**config.mk**
```make
export PLATFORM = asap7
export DESIGN_NAME = alu_issue_ctrl
export DESIGN_NICKNAME = d
export VERILOG_FILES = /design/src/rtl/alu_pkg.sv /design/src/rtl/alu_op_decode.sv /design/src/rtl/alu_issue_ctrl.sv
export SDC_FILE = /design/constraint.sdc
export NUM_CORES = 1
export LEC_CHECK = 0
export ABC_AREA = 1
export CAP_MARGIN = 5
export CORE_MARGIN = 1
export CORE_UTILIZATION = 39
export CORNER = BC
export CTS_CLUSTER_DIAMETER = 50
export CTS_CLUSTER_SIZE = 20
export DETAILED_ROUTE_END_ITERATION = 6
export DONT_BUFFER_PORTS = 1
export GPL_ROUTABILITY_DRIVEN = 0
export GPL_TIMING_DRIVEN = 0
export PLACE_DENSITY_LB_ADDON = 0.3
export SLEW_MARGIN = 15
export SYNTH_ARGS = -nofsm -noshare
export SYNTH_HDL_FRONTEND = slang
export SYNTH_SLANG_ARGS = --single-unit
export TNS_END_PERCENT = 20
```
**constraint.sdc**
```tcl
# times in ps, capacitances in fF
create_clock -name clk -period 360 [get_ports clk]
set_input_delay 108 -clock clk [delete_from_list [all_inputs] [get_ports clk]]
set_output_delay 108 -clock clk [all_outputs]
set_load 10 [all_outputs]
```
**src/rtl/alu_pkg.sv**
```systemverilog
// rtl/alu_pkg.sv - shared ALU op codes, op classes, funct values and issue FSM states
package alu_pkg;

  typedef enum logic [3:0] {
    ALU_AND = 4'b0000,
    ALU_OR  = 4'b0001,
    ALU_ADD = 4'b0010,
    ALU_SUB = 4'b0110,
    ALU_SLT = 4'b0111
  } alu_op_t;

  typedef logic [1:0] op_class_t;

  localparam op_class_t CLASS_MEM   = 2'b00;
  localparam op_class_t CLASS_BEQ   = 2'b01;
  localparam op_class_t CLASS_RTYPE = 2'b10;
  localparam op_class_t CLASS_ILL   = 2'b11;

  localparam logic [5:0] FUNCT_ADD = 6'b100000;
  localparam logic [5:0] FUNCT_SUB = 6'b100010;
  localparam logic [5:0] FUNCT_AND = 6'b100100;
  localparam logic [5:0] FUNCT_OR  = 6'b100101;
  localparam logic [5:0] FUNCT_SLT = 6'b101010;

  typedef enum logic [1:0] {
    ST_IDLE,
    ST_EXEC,
    ST_RESP
  } state_t;

endpackage

```
**src/rtl/alu_op_decode.sv**
```systemverilog
// rtl/alu_op_decode.sv - combinational op class / funct to ALU op code decoder
import alu_pkg::*;

module alu_op_decode (
  input  logic [1:0] op_class,
  input  logic [5:0] funct,
  output logic [3:0] op,
  output logic       illegal
);

  always_comb begin
    op      = ALU_ADD;
    illegal = 1'b0;
    case (op_class)
      CLASS_MEM: op = ALU_ADD;
      CLASS_BEQ: op = ALU_SUB;
      CLASS_RTYPE: begin
        case (funct)
          FUNCT_ADD: op = ALU_ADD;
          FUNCT_SUB: op = ALU_SUB;
          FUNCT_AND: op = ALU_AND;
          FUNCT_OR:  op = ALU_OR;
          FUNCT_SLT: op = ALU_SLT;
          default:   illegal = 1'b1;
        endcase
      end
      default: illegal = 1'b1;
    endcase
  end

endmodule

```
**src/rtl/alu_issue_ctrl.sv**
```systemverilog
// rtl/alu_issue_ctrl.sv - issues decoded requests to a fixed-latency ALU and returns responses
import alu_pkg::*;

module alu_issue_ctrl #(
  parameter int WIDTH   = 32,
  parameter int ALU_LAT = 1
) (
  input  logic             clk,
  input  logic             rst,
  input  logic             req_valid,
  output logic             req_ready,
  input  logic [1:0]       req_class,
  input  logic [5:0]       req_funct,
  input  logic [WIDTH-1:0] req_a,
  input  logic [WIDTH-1:0] req_b,
  output logic [3:0]       alu_op,
  output logic [WIDTH-1:0] alu_a,
  output logic [WIDTH-1:0] alu_b,
  input  logic [WIDTH-1:0] alu_result,
  input  logic             alu_zero,
  output logic             rsp_valid,
  input  logic             rsp_ready,
  output logic [WIDTH-1:0] rsp_result,
  output logic             rsp_zero,
  output logic             rsp_taken,
  output logic             rsp_err,
  output logic [15:0]      op_count
);

  localparam logic [3:0] LAT_INIT = 4'(ALU_LAT);

  state_t           state_q, state_d;
  logic [3:0]       cnt_q, cnt_d;
  logic             beq_q, beq_d;
  logic             req_ready_d, rsp_valid_d;
  logic [3:0]       alu_op_d;
  logic [WIDTH-1:0] alu_a_d, alu_b_d, rsp_result_d;
  logic             rsp_zero_d, rsp_taken_d, rsp_err_d;
  logic [15:0]      op_count_d;
  logic [3:0]       dec_op;
  logic             dec_illegal;

  alu_op_decode u_decode (
    .op_class (req_class),
    .funct    (req_funct),
    .op       (dec_op),
    .illegal  (dec_illegal)
  );

  always_ff @(posedge clk) begin
    if (rst) begin
      state_q    <= ST_IDLE;
      cnt_q      <= '0;
      beq_q      <= 1'b0;
      req_ready  <= 1'b0;
      rsp_valid  <= 1'b0;
      alu_op     <= '0;
      alu_a      <= '0;
      alu_b      <= '0;
      rsp_result <= '0;
      rsp_zero   <= 1'b0;
      rsp_taken  <= 1'b0;
      rsp_err    <= 1'b0;
      op_count   <= '0;
    end else begin
      state_q    <= state_d;
      cnt_q      <= cnt_d;
      beq_q      <= beq_d;
      req_ready  <= req_ready_d;
      rsp_valid  <= rsp_valid_d;
      alu_op     <= alu_op_d;
      alu_a      <= alu_a_d;
      alu_b      <= alu_b_d;
      rsp_result <= rsp_result_d;
      rsp_zero   <= rsp_zero_d;
      rsp_taken  <= rsp_taken_d;
      rsp_err    <= rsp_err_d;
      op_count   <= op_count_d;
    end
  end

  always_comb begin
    state_d      = state_q;
    cnt_d        = cnt_q;
    beq_d        = beq_q;
    alu_op_d     = alu_op;
    alu_a_d      = alu_a;
    alu_b_d      = alu_b;
    rsp_result_d = rsp_result;
    rsp_zero_d   = rsp_zero;
    rsp_taken_d  = rsp_taken;
    rsp_err_d    = rsp_err;
    op_count_d   = op_count;
    case (state_q)
      ST_IDLE: begin
        if (req_valid && req_ready) begin
          if (dec_illegal) begin
            // Illegal requests skip the ALU and leave its port bundle untouched
            rsp_err_d    = 1'b1;
            rsp_result_d = '0;
            rsp_zero_d   = 1'b0;
            rsp_taken_d  = 1'b0;
            state_d      = ST_RESP;
          end else begin
            alu_op_d = dec_op;
            alu_a_d  = req_a;
            alu_b_d  = req_b;
            cnt_d    = LAT_INIT;
            beq_d    = (req_class == CLASS_BEQ);
            state_d  = ST_EXEC;
          end
        end
      end
      ST_EXEC: begin
        cnt_d = cnt_q - 4'd1;
        if (cnt_q == 4'd1) begin
          rsp_result_d = alu_result;
          rsp_zero_d   = alu_zero;
          rsp_taken_d  = beq_q & alu_zero;
          rsp_err_d    = 1'b0;
          if (op_count != 16'hFFFF) op_count_d = op_count + 16'd1;
          state_d = ST_RESP;
        end
      end
      ST_RESP: begin
        if (rsp_valid && rsp_ready) state_d = ST_IDLE;
      end
      default: state_d = ST_IDLE;
    endcase
    req_ready_d = (state_d == ST_IDLE);
    rsp_valid_d = (state_d == ST_RESP);
  end

endmodule

```
Word level (Yosys, flattened, before mapping) --
Index checks and enable logic that the tools add are counted.
Operators by class: add/sub/neg operators 2, equal/unequal tests 16, mux-type cells 26, bitwise logic cells 2, reductions and logical operators 12
Operators with widths (count):
- $mux W32 | 3
- $pmux W32 S2 | 1
- $eq A6 B6 Y1 const B | 5
- $add A16 B1 Y16 const B | 1
- $ne A16 B16 Y1 const B | 1
- $pmux W4 S2 | 2
- $pmux W3 S4 | 1
- $reduce_and A3 Y1 | 3
- $mux W1 | 8
- $mux W2 | 4
- $mux W4 | 2
- $ne A2 B2 Y1 const B | 4
- $pmux W1 S2 | 4
- $eq A2 B2 Y1 const B | 3
- $logic_not A2 Y1 | 3
- $pmux W2 S3 | 1
- $reduce_or A5 Y1 | 1
- $eq A2 B1 Y1 const B | 2
- $eq A4 B1 Y1 const B | 1
- $reduce_and A4 Y1 | 1
- $sub A4 B1 Y4 const B | 1
- $logic_and A1 B1 Y1 | 2
- $reduce_bool A2 Y1 | 1
- $reduce_or A2 Y1 | 1
- 2 further kinds | 2
Storage, ports and cells: flip-flop bits (word level) 128, output and inout bits 121, word-level logic and storage cells 71

Longest topological paths before layout --
depth after elaboration 8, depth in mapped cells 10, gate-level depth less buffers 9

By module --
A second synthesis with hierarchy kept.
Unflattened totals: cell total of the unflattened synthesis 671, area total of the unflattened synthesis 84.928 µm²
Modules (own cells, without submodules):
- alu_issue_ctrl | times used 1, cells each 645, area an instance 82.275 µm², seq. area each 37.033 µm²
- alu_op_decode | times used 1, cells each 26, area an instance 2.654 µm², seq. area each 0.000 µm²

Worst setup path after synthesis --
Ideal clock, no wire load.
path kind input -> register, start point input port req_funct[4], end point register alu_a[30], setup time 15.1 ps, arrival 253.0 ps, data required time 344.9 ps, slack 91.9 ps, stages 9, path buffers 2, cells stage by stage INVx1 NAND2x1 OR4x1 AOI21x1 NAND3x1 BUFx2 BUFx3 AOI21x1 OA21x2
On the way: longest elaborated chain between the ends 6, elaborated cells between the ends (all ways) 10, classes of those cells 5 x eq/ne; 2 x mux; 1 x bitwise; 2 x reduce/logical
Ends and longest elaborated chain:
- from (decl) | line alu_issue_ctrl.sv:13 | input logic [5:0] req_funct,
- $eq A6 B6 Y1 | line alu_op_decode.sv:18 | case (funct)
- $reduce_or A5 Y1 (no source line) (*)
- $mux W1 (*) | line alu_op_decode.sv:18
- $pmux W1 S2 (*) | line alu_op_decode.sv:14 | case (op_class)
- $not A1 Y1 (no source line) (*)
- $reduce_and A3 Y1 (no source line) (*)
- to (signal assigned) | line alu_issue_ctrl.sv:72 | alu_a <= alu_a_d;
- to (decl) | line alu_issue_ctrl.sv:17 | output logic [WIDTH-1:0] alu_a,
Every way passes the cells marked *; elsewhere a longest branch is shown, timed or not. A chain may end at the register's enable or synchronous reset.

Worst setup path after layout --
start point register op_count[12], end point output port op_count[12]
RTL lines:
- from (decl) | line alu_issue_ctrl.sv:27 | output logic [15:0] op_count
- from (signal assigned) | line alu_issue_ctrl.sv:78 | op_count <= op_count_d;
No word-level cell between the ends.

==> summary.md <==
| Metric | Value |
|---|---|
| Wire length per cell | `2.24 um` |
| Vias in the first global route | `5744` |
| Lkg Pwr | `59.8 nW` |
| Peak VDD IR | `4.22 mV` |
| Setup TNS | `0 ps` |
| Commonest non-fill, non-tap cell in the layout | `INVx1` |
| CP arrival | `158 ps` |
| Grt total ovfl | `0` |
| Mean Syn Cell Area | `0.127 um^2` |
| Slew Viols, Final | `0` |
| Design area | `96.2 um^2` |
| DR vias/cell | `6.77` |
| Drt drc | `0` |
| Routing usage on M3 | `14.8%` |
| Period utilization | `74.0%` |
| # setup viols final | `0` |
| Final WL | `1.86 mm` |
| PwrDens | `15400 mW/mm^2` |
| HP Class | `reg -> reg` |
| Post-CTS Setup Bufs | `0` |
| TritonCTS Sinks | `126` |
| Final hold viol count | `0` |
| Post-synthesis cell area | `87.2 um^2` |
| Setup crit start kind | `flip-flop` |
| RSZ-0062 raised after global routing | `no` |
| Sequential fraction of the synthesis area | `42.1%` |
| CTS tree | `done` |
| Grt M2 use | `15.5%` |
| Clk root buf | `BUFx4` |
| Clock slew at reported path FFs | `12 ps` |
| Post-DRT Antenna Nets | `0` |
| Most crowded layer after global routing | `M2` |
| Syn. warnings | `1` |
| Synth unique cells | `34` |
| Placed instance area | `90.4 um^2` |
| Post-CTS sizing | `0` |
| CP cell instances | `INVx1` |
| Grt M4 use | `3.75%` |
| Num CTS Buffers | `17` |
| Post-Synthesis Cells | `686` |
| #FFs+latches synth | `126` |
| Pre-Repair DR Iteration Count | `3` |
| Input/output buffers | `0` |
| Layout area overhead | `10.3%` |
| Die area | `287 um^2` |
| Clk_skew | `3.66 ps` |
| Htree depth | `4` |
| Largest net degree at the start of global routing | `17` |
| Status | `completed` |
| Element type at the critical path end | `primary output` |
| Least-Margin Pin Slew | `93.4 ps` |
| Vias | `5608` |
| Max-cap violations | `0` |
| Die Span X | `17.0 um` |
| Chip height | `17.0 um` |
| First-pass GRT wire length | `2.86 mm` |
| Share of post-route cells with drive strength above 1 | `31.5%` |
| Max incr delay on CP | `48 ps` |
| DRT iter0 DRCs | `58` |
| Critical path peak fanout | `4` |
| Mapped Nets | `795` |
| Worst-Skew Late Latency | `61 ps` |
| ANT cells | `0` |
| Rows | `55` |
| Max Freq | `3750 MHz` |
| Worst setup path class | `reg -> out` |
| Top Ports | `230` |
| Hpwl dp | `1.48 mm` |
| Synth area leader | `DFFHQNx1` |
| Nets | `814` |
| Most frequent cells in the layout | `137 x INVx1, 126 x DFFHQNx1, 102 x OA21x2` |
| Synth area leaders | `DFFHQNx1 42%, OA21x2 12%, AOI21x1 12%` |
| GRT Total Usage | `7.89%` |
| CTS max path bufs | `2` |
| CP top delay family | `flip-flops` |
| Cts hold-fix bufs | `0` |
| Core Area | `221 um^2` |
| Initial Util | `39.4%` |
| Clock period minus worst slack | `266 ps` |
| CP required | `252 ps` |
| Rel. slew slack | `70.8%` |
| Critical-path top delay cell | `DFFHQNx1` |
| CP bufs+invs | `1` |
| Top cell type's share of synthesized area | `42.1%` |
-- worst paths after layout --
kind / start / endpoint / cells past startpoint / slack (ps)
worst max-delay path: op_count[12] / op_count[12] / 1 / 94
worst min-delay path: op_count[15] / op_count[15] / 1 / 43
worst max register to register: rsp_valid / op_count[10] / 9 / 123
worst min register to register: op_count[15] / op_count[15] / 1 / 43
-- cell families (layout without fill, tap and decap cells) --
| logic type | count (synthesis) | in the layout | share of synthesized area, % |
|---|---|---|---|
| AOI/OAI and AO/OA | 219 | 219 | 27.4 |
| xor gates and xnor gates | 11 | 11 | 2.02 |
| buffers and inverters | 185 | 217 | 11.7 |
| DFF | 126 | 126 | 42.1 |
| other | 1 | 1 | 0.0502 |
| and+or+nand+nor | 144 | 144 | 16.7 |
-- metrics by stage --
stage	hold WS, ps	setup slack (ps)	std cells	utilization, %	total power [W]
after floorplan	41.1	91.9	686	-	0.000869
after global placement	42.4	75.6	796	40.8	0.000887
after detailed placement	43.1	73.6	796	40.8	0.000891
after CTS	43.4	90.2	828	43.5	0.00149
after global routing	43.7	85.9	828	43.5	0.00152
final	43.3	93.6	828	43.5	0.00148
-- routing by layer --
metal / part of all wire (%) / vias to the layer above / routed length, um
M7: 0 / - / 0
M6: 0 / 0 / 0
M5: 10 / 0 / 188
M4: 10 / 166 / 193
M3: 44 / 357 / 819
M2: 35 / 2890 / 654
M1: - / 2195 / -
-- sequential cells by signal, indices dropped and copies added, names as in the netlist, 3 cells and up --
register / count
alu_a: 32
alu_b: 32
alu_op: 3
cnt_q: 4
op_count: 16
rsp_result: 32
-- area by class of cell --
| cell class | instances | area, um^2 |
|---|---|---|
| tie | 1 | 0.0437 |
| tap | 110 | 3.21 |
| sequential | 126 | 36.7 |
| buffer | 43 | 3.86 |
| clock buffer | 21 | 4.18 |
| clock inverter | 11 | 1.60 |
| fill | 1076 | 125 |
| inverter | 142 | 6.33 |
| multi-input combinational | 374 | 40.2 |
-- where the power goes --
group          leakage [nW]  internal (W)  switching, W
combinational          34.1     0.0000732      0.000196
clock                  4.94      0.000349      0.000258
sequential             20.7      0.000580     0.0000236
-- cells in the mapped netlist --
cell type,n
BUFx4,3
NOR3x2,1
OAI21x1,19
XOR2x2,11
OAI22x1,1
NOR3x1,1
AND2x4,1
NAND2x2,11
INVx3,1
OR2x2,2
NAND2x1,14
NOR2x2,3
AO21x1,5
DFFHQNx1,126
AOI21x1,89
NAND3x1,4
BUFx12f,1
BUFx6f,4
AO21x2,1
BUFx3,11
OA211x2,2
OR5x1,2
INVx4,1
NAND3x2,2
OR4x1,1
NOR2x1,53
AND2x2,10
INVx1,137
AND3x1,38
TIELOx1,1
BUFx2,24
INVx2,3
OA21x2,102
AND4x1,1
(Power assumes the default switching activity.)
